`config.mk`:
```
export PLATFORM = asap7
export DESIGN_NAME = tmr_counter
export DESIGN_NICKNAME = d
export VERILOG_FILES = /design/src/rtl/tmr_pkg.sv /design/src/rtl/tmr_prescaler.sv /design/src/rtl/tmr_counter.sv
export SDC_FILE = /design/constraint.sdc
export NUM_CORES = 1
export LEC_CHECK = 0
export BUFFER_PORTS_ARGS = -buffer_cell BUFx4_ASAP7_75t_R
export CORE_MARGIN = 2
export CORE_UTILIZATION = 30
export CORNER = WC
export DETAILED_ROUTE_END_ITERATION = 10
export GPL_TIMING_DRIVEN = 0
export PLACE_DENSITY = 0.59
export SLEW_MARGIN = 10
export SYNTH_ARGS = -nofsm -noshare
export SYNTH_HDL_FRONTEND = slang
export SYNTH_SLANG_ARGS = --single-unit
```
`constraint.sdc`:
```
# times in ps, capacitances in fF
create_clock -name pclk -period 450 [get_ports pclk]
set_input_delay 67.5 -clock pclk [delete_from_list [all_inputs] [get_ports pclk]]
set_output_delay 67.5 -clock pclk [all_outputs]
set_load 0.5 [all_outputs]
```
`src/rtl/tmr_pkg.sv`:
```
// Shared definitions for the up/down timer counter: TCR bit map, prescale select and FSM states.
// The counter width defaults to 8 unless DATA_WIDTH is defined by the build.
`ifndef DATA_WIDTH
`define DATA_WIDTH 8
`endif

package tmr_pkg;

   localparam int TMR_DW    = `DATA_WIDTH;
   localparam int TMR_DIV_W = 4;

   localparam int TCR_LOAD   = 7;
   localparam int TCR_UD     = 5;
   localparam int TCR_EN     = 4;
   localparam int TCR_CKS_HI = 1;
   localparam int TCR_CKS_LO = 0;

   typedef enum logic [1:0] {
      CKS_DIV2  = 2'b00,
      CKS_DIV4  = 2'b01,
      CKS_DIV8  = 2'b10,
      CKS_DIV16 = 2'b11
   } cks_e;

   typedef enum logic {
      ST_IDLE = 1'b0,
      ST_RUN  = 1'b1
   } cnt_state_e;

endpackage

```
`src/rtl/tmr_prescaler.sv`:
```
// Free-running prescale divider; tick marks the last pclk of each 2**(cks+1) period.
// clear beats freeze, so a load during a debug halt still restarts the period.
module tmr_prescaler
   import tmr_pkg::*;
#(
   parameter int DIV_W = TMR_DIV_W
) (
   input  logic pclk,
   input  logic preset,
   input  logic clear,
   input  logic freeze,
   input  cks_e cks,
   output logic tick
);

   logic [DIV_W-1:0] div_cnt;
   logic [DIV_W-1:0] mask;

   always_ff @(posedge pclk) begin
      if (preset)
         div_cnt <= '0;
      else if (clear)
         div_cnt <= '0;
      else if (!freeze)
         div_cnt <= div_cnt + 1'b1;
   end

   // No clear on cks change: the new divide applies at the next matching count.
   always_comb begin
      mask = '0;
      for (int i = 0; i < DIV_W; i++)
         mask[i] = (i <= int'(cks));
   end

   assign tick = ((div_cnt & mask) == mask);

endmodule

```
`src/rtl/tmr_counter.sv`:
```
// Up/down timer counter with clock-select prescaler, feeding the overflow/underflow comparator.
// Define TMR_CNT_DBG_HALT_EN to add the dbg_halt port that freezes counting for a debugger.
module tmr_counter
   import tmr_pkg::*;
#(
   parameter int DW    = TMR_DW,
   parameter int DIV_W = TMR_DIV_W
) (
   input  logic          pclk,
   input  logic          preset,
   input  logic [DW-1:0] TDR,
   input  logic [DW-1:0] TCR,
`ifdef TMR_CNT_DBG_HALT_EN
   input  logic          dbg_halt,
`endif
   output logic [DW-1:0] TCNT,
   output logic          count_enable,
   output logic          count_up_down
);

   cnt_state_e state;
   logic       load_d;
   logic       load_pulse;
   logic       halt;
   logic       tick;
   logic       en;
   logic       presc_clear;
   logic       unused_tcr;

`ifdef TMR_CNT_DBG_HALT_EN
   assign halt = dbg_halt;
`else
   assign halt = 1'b0;
`endif

   assign en         = TCR[TCR_EN];
   assign load_pulse = TCR[TCR_LOAD] & ~load_d;
   assign unused_tcr = ^{TCR[6], TCR[3:2]};

   // Keep div_cnt at 0 throughout IDLE, including the edge that leaves RUN.
   assign presc_clear = load_pulse | (state == ST_IDLE) |
                        ((state == ST_RUN) & ~en & ~halt);

   tmr_prescaler #(.DIV_W(DIV_W)) u_presc (
      .pclk   (pclk),
      .preset (preset),
      .clear  (presc_clear),
      .freeze (halt),
      .cks    (cks_e'(TCR[TCR_CKS_HI:TCR_CKS_LO])),
      .tick   (tick)
   );

   always_ff @(posedge pclk) begin
      if (preset) begin
         state         <= ST_IDLE;
         load_d        <= 1'b0;
         TCNT          <= '0;
         count_enable  <= 1'b0;
         count_up_down <= 1'b0;
      end else begin
         load_d        <= TCR[TCR_LOAD];
         count_up_down <= TCR[TCR_UD];

         if (!halt) begin
            case (state)
               ST_IDLE: if (en)  state <= ST_RUN;
               ST_RUN:  if (!en) state <= ST_IDLE;
               default:          state <= ST_IDLE;
            endcase
         end

         if (load_pulse) begin
            TCNT         <= TDR;
            count_enable <= 1'b0;
         end else if (halt) begin
            count_enable <= 1'b0;
         end else if ((state == ST_RUN) && tick) begin
            TCNT         <= TCR[TCR_UD] ? TCNT - 1'b1 : TCNT + 1'b1;
            count_enable <= 1'b1;
         end else begin
            count_enable <= 1'b0;
         end
      end
   end

endmodule

```
==> impl_results.md, run 1 <==
- Vias in the first global route: 984
- Final worst-path cycle share: 93.7%
- Clock sinks: 16
- Fin Clk Skew: 5.09 ps
- Number of setup buffers added after CTS: 0
- I/O pin total: 28
- Post-DP HPWL: 239 µm
- Synth top area cells: DFFHQNx1, AND2x2, AO32x1
- Root Buffer: BUFx2
- Die Wd: 10.9 µm
- Post-route cell area: 18.3 µm²
- Multi-input gate area: 8.18 µm²
- Async S/R FF share, synth: 0%
- Yosys cell types: 28
- # rows: 24
- Core ar.: 44.1 µm²
- Min Clock Period, post-route: 422 ps
- All-Layer GR Usage: 2.97%
- Cell Pwr Density: 4040 nW/µm²
- # diodes: 0
- CP Buf/Inv Count: 3
- Status: completed
- Mean Syn Cell Area: 0.126 µm²
- Fillers: 229
- Crit path max-delay cell type: DFFHQNx1
- Max Clock Freq: 2370 MHz
- Setup TNS: 0 ps
- Hold WC Path Type: primary input to flop
- Crit path cell chain: BUFx3 > INVx1 > FAx1 > AND3x1 > NAND2x1 > AND2x2 > XNOR2x1 > AO32x1 > BUFx2
- Dpl cell area: 18.0 µm²
- Worst slew pin tran: 208 ps
- Die H: 10.9 µm
- Most frequent cell after synthesis: DFFHQNx1
- First-pass GRT wire length: 466 µm
- CP Max Fanout: 8
- Critical path launch point type: flop
- IO buf count: 24
- Die ar.: 118 µm²
- Instance count on the critical path: 9
- CP arrival: 487 ps
- Yosys warns: 1
- Clk Latency, worst-skew pair: 65 ps
- Routed Antenna Nets: 0
- Final setup viols: 0
- Number of nets in the layout: 160
- Worst R2R Setup Slack: 28 ps
- Pre-CTS WS: 15.5 ps
- MaxCap Viol Count: 0
- R2r worst-path depth: 9
- Crit path kind: flop to flop
- DRT iter0 DRCs: 26
- Pin count of the biggest net entering global routing: 11
- Avg Vias per Cell: 5.66
- Area Overhead vs Synth: 29.7%
- Worst r2r src: TCNT[0]
- Max stage delay on crit path: 81 ps
- Unrepaired setup endpoints after global routing: false
- Ys flop type: DFFHQNx1
- Final hold violation count: 0
- Relative slew slack: 35.0%
- Critical path origin: TCNT[0]
- Post-Synthesis Cell Area: 14.1 µm²
- Gpl congestion: 0.497
- VDD IR max: 801 µV
- Worst setup endpoint: TCNT[4]
- #FFs+latches synth: 16
- Worst Setup End Kind: flop
- Per-cell routed wire length: 1.55 µm
- Cell depth of the worst min-delay path: 2
- CP delay by family, top: simple AND/OR/NAND/NOR gates
- Min setup slack post-route: 28.2 ps
- R2r endpoint: TCNT[4]
- CTS Hold Bufs: 0
- Top cells by count, synth: DFFHQNx1, INVx1, AND2x2
- TritonCTS clock tree: done
- Detailed-route via count: 1065
- Largest area contributor in the netlist: DFFHQNx1
- Num CTS Buffers: 3
- # DRC: 0
- FF+latch area: 4.67 µm²
- Critical path required time: 516 ps
- Gr ovfl total: 0
- CTS Buffer Depth: 2
- Drt first pass iters: 2
- Ratio of cells with drive above 1 in the final layout: 46.4%
- Net Count, Synth: 131
- Worst-path clk slew: 46 ps
- Leak: 232 nW
- Seq/Total Area, Yosys: 33.0%
- Slew Viols, Final: 0
- Yosys top cell area share: 33.0%
- Gate Count Post-Synth: 112
- H-tree depth: 1
- Drt total wl: 292 µm
- Starting Density: 32.0%
-- registers in the layout (all words and copies together), names as in the netlist --
signal and count:
u_presc.div_cnt 4, state 1, count_up_down 1, load_d 1, count_enable 1, TCNT 8
-- layer usage --
layer | wire, µm | part of all wire, % | track usage (%)
M2 | 112 | 38 | 6.15
M5 | 20 | 6.8 | 1.50
M3 | 141 | 48 | 5.58
M6 | 0 | 0 | 0
M4 | 17 | 5.8 | 1.26
M7 | 0 | 0 | 0
-- how the worst min path moves through the flow --
stage	from	end
floorplan	preset	TCNT[6]
global placement	preset	TCNT[6]
detailed placement	preset	TCNT[6]
CTS	preset	TCNT[6]
global route	preset	TCNT[6]
finish	preset	TCNT[6]
-- kinds of logic after synthesis --
logic type | synth area share, %
XOR/XNOR | 10.5
flip-flops | 33.0
buffers and inverters | 9.08
AND/OR/NAND/NOR | 25.3
AO/OA/AOI/OAI | 20.6
adder cells (fa/ha/maj) | 1.44
-- power by group --
part / internal [mW] / switching [mW]
logic: 0.0114 / 0.00742
registers: 0.0344 / 0.00137
clock network: 0.00850 / 0.0108
total: 0.0543 / 0.0196
-- layout make-up --
type | count | area share, %
repair buffers | 24 | 13.4
flip-flops and latches | 16 | 25.5
clock buffers | 4 | 1.83
well taps | 48 | 7.64
inverters | 16 | 3.98
plain buffers | 7 | 3.10
multi-input cells | 73 | 44.6
-- metrics by stage --
stage	hold WS (ps)	std cells	utilization, %	total power, mW
after floorplan	61.7	112	-	0.0500
after global placement	95.2	184	40.8	0.0562
after detailed placement	95.5	184	40.8	0.0562
after CTS	15.1	188	41.5	0.0748
after global routing	14.2	188	41.6	0.0766
final	17.1	188	41.6	0.0741
-- repair_timing --
action                                 CTS  global route
endpoints found under the hold margin    0             0
setup endpoints to repair                0             1
resized for setup                        0             1
-- cells in the final DEF (no fill, tap or decap), types with 2 or more instances in the layout --
cell,synthesis,layout
XOR2x2,2,2
OA21x2,6,6
INVx1,15,15
BUFx4,0,24
OR2x2,2,2
BUFx3,3,4
AND3x1,6,6
XNOR2x2,4,4
NAND2x1,4,4
AND2x2,13,13
AO221x1,2,2
OAI21x1,4,4
AO32x1,6,6
OR3x1,3,3
BUFx2,4,6
DFFHQNx1,16,16
OR4x1,2,2
XNOR2x1,3,3
AND4x1,4,4
AO21x1,4,4
(Power assumes the default switching activity.)
==> inputs of run 2 (changes only) <==
--- a/config.mk
+++ b/config.mk
@@ -6,6 +6,7 @@
 export NUM_CORES = 1
 export LEC_CHECK = 0
 export BUFFER_PORTS_ARGS = -buffer_cell BUFx4_ASAP7_75t_R
+export CORE_ASPECT_RATIO = 2
 export CORE_MARGIN = 2
 export CORE_UTILIZATION = 30
 export CORNER = WC
==> run 2 against run 1 <==
  * Cell area grew 3.9%
  * Highest routed layer unchanged
  * Clock power grew 2%
  * Sequential cell count is the same
  * Sequential share of layout area shrank 0.96 points
  * Cell count grew 12%
==> impl_results.md, run 2 (same netlist as run 1, synthesis figures left out) <==
- Root Buffer: BUFx2
- Hold WS: 16.4 ps (-0.701 ps)
- Cell Pwr Density: 3930 nW/µm² (-2.8%)
- DRT M2 WL: 90 µm (-20%)
- Comb pwr share: 25.8% (+0.2 points)
- Relative slew slack: 32.7% (-2.3 points)
- Drt total wl: 313 µm (+7.2%)
- Gpl congestion: 0.492 (-0.97%)
- WL M3: 184 µm (+30%)
- Final worst-path cycle share: 93.9% (+0.21 points)
- Core ar.: 44.9 µm² (+1.9%)
- Per-cell routed wire length: 1.48 µm (-4.5%)
- Status: completed
- Most flops, register: TCNT
- Final setup viols: 0 (unchanged)
- H-tree depth: 1 (unchanged)
- Drt first pass iters: 3 (+1)
- CTS Buffer Depth: 2 (unchanged)
- Min Clock Period, post-route: 423 ps (+0.958 ps)
- Critical path launch point type: flop
- CP Max Fanout: 8 (unchanged)
- Worst Hold Endpoint: TCNT[6]
- Clk Latency, worst-skew pair: 67 ps (+2 ps)
- VDD IR max: 1360 µV (+70%)
- DRT iter0 DRCs: 19 (-27%)
- Final hold violation count: 0 (unchanged)
- Largest regs: TCNT (8), u_presc.div_cnt (4)
- Unrepaired setup endpoints after global routing: false
- Sw Ratio: 27.0% (+0.58 points)
- Hold WC Path Type: primary input to flop
- Leak: 234 nW (+0.52%)
- Setup TNS: 0 ps (unchanged)
- Final Non-Filler Cells: 211 (+12%)
- MaxCap Viol Count: 0 (unchanged)
- Starting Density: 31.5% (-0.58 points)
- Clk pwr share: 26.3% (+0.3 points)
- Clock sinks: 16 (unchanged)
- TritonCTS clock tree: done
- M4 WL: 21 µm (+24%)
- Worst-path clk slew: 45 ps (about the same)
- R2r worst-path depth: 9 (unchanged)
- Post-route cell area: 19.0 µm² (+3.9%)
- Min setup slack post-route: 27.3 ps (-0.958 ps)
- I/O pin total: 28 (unchanged)
- Fillers: 258 (+13%)
- Total Power: 74.8 µW (+1.0%)
- Worst slew pin tran: 215 ps (+7.26 ps)
- Int Pwr: 54.4 µW (+0.20%)
- First-pass GRT wire length: 501 µm (+7.5%)
- Die Wd: 8.85 µm (-19%)
- Worst r2r src: TCNT[0]
- Placed cell count: 206 (+12%)
- Switching power: 20.2 µW (+3.2%)
- Ratio of cells with drive above 1 in the final layout: 46.8% (+0.38 points)
- Most frequent cells in the layout: BUFx4, DFFHQNx1, INVx1
- Area Overhead vs Synth: 34.8%
- # DRC: 0 (unchanged)
- Seq pwr share: 47.9% (-0.5 points)
- IO buf count: 24 (unchanged)
- Fin Clk Skew: 6.19 ps (+1.09 ps)
- Num CTS Buffers: 3 (unchanged)
- # diodes: 0 (unchanged)
- CTS Hold Bufs: 0 (unchanged)
- Number of nets in the layout: 161 (+0.63%)
- Worst R2R Setup Slack: 27 ps (about the same)
- Cell depth of the worst min-delay path: 2 (unchanged)
- Routed Antenna Nets: 0 (unchanged)
- Dpl cell area: 18.6 µm² (+3.6%)
- Pre-CTS WS: 10.9 ps (-4.63 ps)
- Max FFs per register: 8 (unchanged)
- Max Clock Freq: 2370 MHz (-0.23%)
- Die H: 13.7 µm (+26%)
- Critical path required time: 519 ps (+4 ps)
- Avg Vias per Cell: 5.06 (-11%)
- # rows: 35 (+46%)
- Final design utilization: 42.4% (+0.84 points)
- R2r endpoint: TCNT[4]
- Detailed-route via count: 1067 (+0.19%)
- All-Layer GR Usage: 3.22% (+0.25 points)
- Pin count of the biggest net entering global routing: 11 (unchanged)
- Post-DP HPWL: 270 µm (+13%)
- Commonest non-fill, non-tap cell in the layout: BUFx4
- CP arrival: 492 ps (+5 ps)
- Gr ovfl total: 0 (unchanged)
- Die ar.: 121 µm² (+2.8%)
- Slew Viols, Final: 0 (unchanged)
- Vias in the first global route: 1049 (+6.6%)
- Crit path kind: flop to flop
- Hold_sp: preset
- Worst Setup End Kind: flop
[run 2: changes by cell type in the layout (fill, tap and decap cells not counted)]
cell	change
BUFx2	+1
[run 2: critical path, stage by stage (launching register included)]
cell and delay (ps):
DFFHQNx1 83, BUFx3 43, INVx1 30, FAx1 55, AND3x1 58, NAND2x1 16
AND2x2 33, XNOR2x1 29, AO32x1 47, BUFx2 30
[run 2: power groups by stage]
stage               combinational [mW]  sequential, mW  clock, mW
detailed placement              0.0191          0.0372          0
floorplan                       0.0130          0.0370          0
CTS                             0.0192          0.0358     0.0199
global placement                0.0190          0.0372          0
global route                    0.0202          0.0359     0.0208
finish                          0.0193          0.0358     0.0197
[run 2: layer usage]
metal / share of wire [%] / global-route usage, % / up-vias
M1: - / - / 434
M2: 29 / 4.75 / 555
M3: 59 / 7.59 / 60
M4: 6.7 / 1.25 / 18
M5: 5.1 / 1.79 / 0
M6: 0 / 0 / 0
M7: 0 / 0 / -
[run 2: worst max-delay path by stage]
stage | start | endpoint | slack, ps | depth (start not counted)
finish | TCNT[0] | TCNT[4] | 27 | 9
global route | TCNT[0] | TCNT[4] | 9 | 9
CTS | TCNT[0] | TCNT[4] | 5 | 9
detailed placement | TCNT[0] | TCNT[4] | 11 | 9
global placement | TCNT[0] | TCNT[4] | 14 | 9
floorplan | TCNT[0] | TCNT[4] | 37 | 9
[run 2: cell type report]
| class | instances | area (µm²) | area share, % |
|---|---|---|---|
| Tap cell | 70 | 2.04 | 10.7 |
| Multi-Input combinational cell | 73 | 8.18 | 43.0 |
| Buffer | 7 | 0.569 | 2.99 |
| Timing Repair Buffer | 25 | 2.52 | 13.2 |
| Clock buffer | 4 | 0.335 | 1.76 |
| Sequential cell | 16 | 4.67 | 24.5 |
| Inverter | 16 | 0.729 | 3.83 |
[run 2: repair_timing]
item                                    in CTS  in global routing
resized for setup                            0                  1
setup buffers                                0                  1
endpoints found under the setup margin       0                  2
==> inputs of run 3 (changes only) <==
--- a/config.mk
+++ b/config.mk
@@ -6,13 +6,12 @@
 export NUM_CORES = 1
 export LEC_CHECK = 0
 export BUFFER_PORTS_ARGS = -buffer_cell BUFx4_ASAP7_75t_R
-export CORE_ASPECT_RATIO = 2
 export CORE_MARGIN = 2
-export CORE_UTILIZATION = 30
+export CORE_UTILIZATION = 46
 export CORNER = WC
 export DETAILED_ROUTE_END_ITERATION = 10
 export GPL_TIMING_DRIVEN = 0
-export PLACE_DENSITY = 0.59
+export PLACE_DENSITY = 0.79
 export SLEW_MARGIN = 10
 export SYNTH_ARGS = -nofsm -noshare
 export SYNTH_HDL_FRONTEND = slang
==> run 3 against run 2 <==
  * Via count decreased by 0.84%
  * Clock-buffer cell count unchanged
  * Non-clock buffer count unchanged
  * Sequential power about the same
  * First-iteration DRC count increased by 68%
  * Worst hold slack improved by 2.5 ps
  * Setup slack got worse by 7.2 ps
  * Sequential cell count unchanged
==> impl_results.md, run 3 (same netlist as run 1, synthesis figures left out) <==
- Root Buffer: BUFx2
- First-pass GRT wire length: 454 µm (-9.4%)
- I/O pin total: 28 (unchanged)
- Worst-path clk slew: 45 ps (about the same)
- Hold WS: 18.8 ps (+2.47 ps)
- Setup TNS: 0 ps (unchanged)
- CP Max Fanout: 8 (unchanged)
- Most frequent cells in the layout: BUFx4, DFFHQNx1, INVx1
- Core ar.: 28.0 µm² (-38%)
- # diodes: 0 (unchanged)
- All-Layer GR Usage: 3.83% (+0.61 points)
- Crit path cell chain: BUFx2 > INVx1 > FAx1 > AND3x1 > NAND2x1 > AND2x2 > XNOR2x1 > AO32x1 > BUFx2
- Starting Density: 50.5% (+19 points)
- MaxCap Viol Count: 0 (unchanged)
- Fin Clk Skew: 5.47 ps (-0.718 ps)
- Drt first pass iters: 2 (-1)
- Detailed-route via count: 1058 (-0.84%)
- Final design utilization: 64.7% (+22 points)
- Relative slew slack: 37.2% (+4.5 points)
- Avg Vias per Cell: 5.91 (+17%)
- Worst slew pin tran: 201 ps (-14.3 ps)
- Hold WC Path Type: primary input to flop
- Clk Latency, worst-skew pair: 65 ps (-2 ps)
- Total Power: 74.1 µW (-0.92%)
- Number of nets in the layout: 161 (unchanged)
- H-tree depth: 1 (unchanged)
- Slew Viols, Final: 0 (unchanged)
- Largest regs: TCNT (8), u_presc.div_cnt (4)
- Vias in the first global route: 1017 (-3.1%)
- Max Clock Freq: 2330 MHz (-1.7%)
- M4 WL: 25 µm (+19%)
- TritonCTS clock tree: done
- CP delay by family, top: buffers and inverters
- Gpl congestion: 0.491 (-0.28%)
- Pre-CTS WS: 13.5 ps (+2.66 ps)
- Ratio of cells with drive above 1 in the final layout: 46.8% (unchanged)
- VDD IR max: 2670 µV (+96%)
- Pin count of the biggest net entering global routing: 11 (unchanged)
- DRT iter0 DRCs: 32 (+13)
- Critical path required time: 516 ps (-3 ps)
- Min Clock Period, post-route: 430 ps (+7.25 ps)
- Most flops, register: TCNT
- Max FFs per register: 8 (unchanged)
- Status: completed
- Routed Antenna Nets: 0 (unchanged)
- Final hold violation count: 0 (unchanged)
- CP Buf/Inv Count: 3 (unchanged)
- Unrepaired setup endpoints after global routing: false
- Cell Pwr Density: 4100 nW/µm² (+4.3%)
- Max stage delay on crit path: 80 ps (-2 ps)
- Number of setup buffers added after CTS: 0 (unchanged)
- Min setup slack post-route: 20.0 ps (-7.25 ps)
- Clock sinks: 16 (unchanged)
- Num CTS Buffers: 3 (unchanged)
- IO buf count: 24 (unchanged)
- WL M3: 127 µm (-31%)
- Final worst-path cycle share: 95.5% (+1.6 points)
- Worst R2R Setup Slack: 20 ps (-7 ps)
- Die ar.: 91.0 µm² (-25%)
- CTS Hold Bufs: 0 (unchanged)
- Final setup viols: 0 (unchanged)
- # DRC: 0 (unchanged)
- Area Overhead vs Synth: 28.1%
- Crit-path most repeated cell: BUFx2
- Worst Setup End Kind: flop
- Crit path max-delay cell type: DFFHQNx1
- # rows: 19 (-46%)
- Critical path launch point type: flop
- Die H: 9.54 µm (-30%)
- DRT M2 WL: 102 µm (+13%)
- Crit path kind: flop to flop
- Gr ovfl total: 0 (unchanged)
- CP arrival: 496 ps (+4 ps)
- Leak: 233 nW (-0.26%)
- Drt total wl: 277 µm (-12%)
- Die Wd: 9.54 µm (+7.8%)
- CTS resizes: 0 (unchanged)
- Post-DP HPWL: 232 µm (-14%)
- CTS Buffer Depth: 2 (unchanged)
- Commonest non-fill, non-tap cell in the layout: BUFx4
- Per-cell routed wire length: 1.55 µm (+4.3%)
[run 3: report_power, final]
part           internal, mW  total, mW  switching [mW]  leakage [nW]
logic                0.0115     0.0191         0.00748           185
clock network       0.00850     0.0192          0.0107          4.71
registers            0.0344     0.0358         0.00138          43.0
total                0.0544     0.0741          0.0196           233
[run 3: worst paths after layout]
path,end,startpoint,depth (start not counted)
setup / recovery,TCNT[4],TCNT[0],9
hold / removal,TCNT[6],preset,2
setup reg to reg,TCNT[4],TCNT[0],9
hold reg to reg,u_presc.div_cnt[2],u_presc.div_cnt[2],2
[run 3: cell type report]
class	instances	area, µm²
plain buffers	7	0.554
clock buffers	4	0.335
fillers	161	9.89
inverters	16	0.729
multi-input cells	73	8.18
flip-flops and latches	16	4.67
well taps	38	1.11
repair buffers	25	2.52
[run 3: metal layers]
metal	global-route usage [%]	share of wire (%)
M4	1.81	9.0
M5	1.97	7.6
M3	7.13	46
M7	0	0
M6	0	0
M2	7.89	37
[run 3: stage by stage]
stage	cells	instance area, µm²
floorplan	112	14.1
global placement	174	17.7
detailed placement	174	17.7
CTS	178	18.0
global route	179	18.1
finish	179	18.1
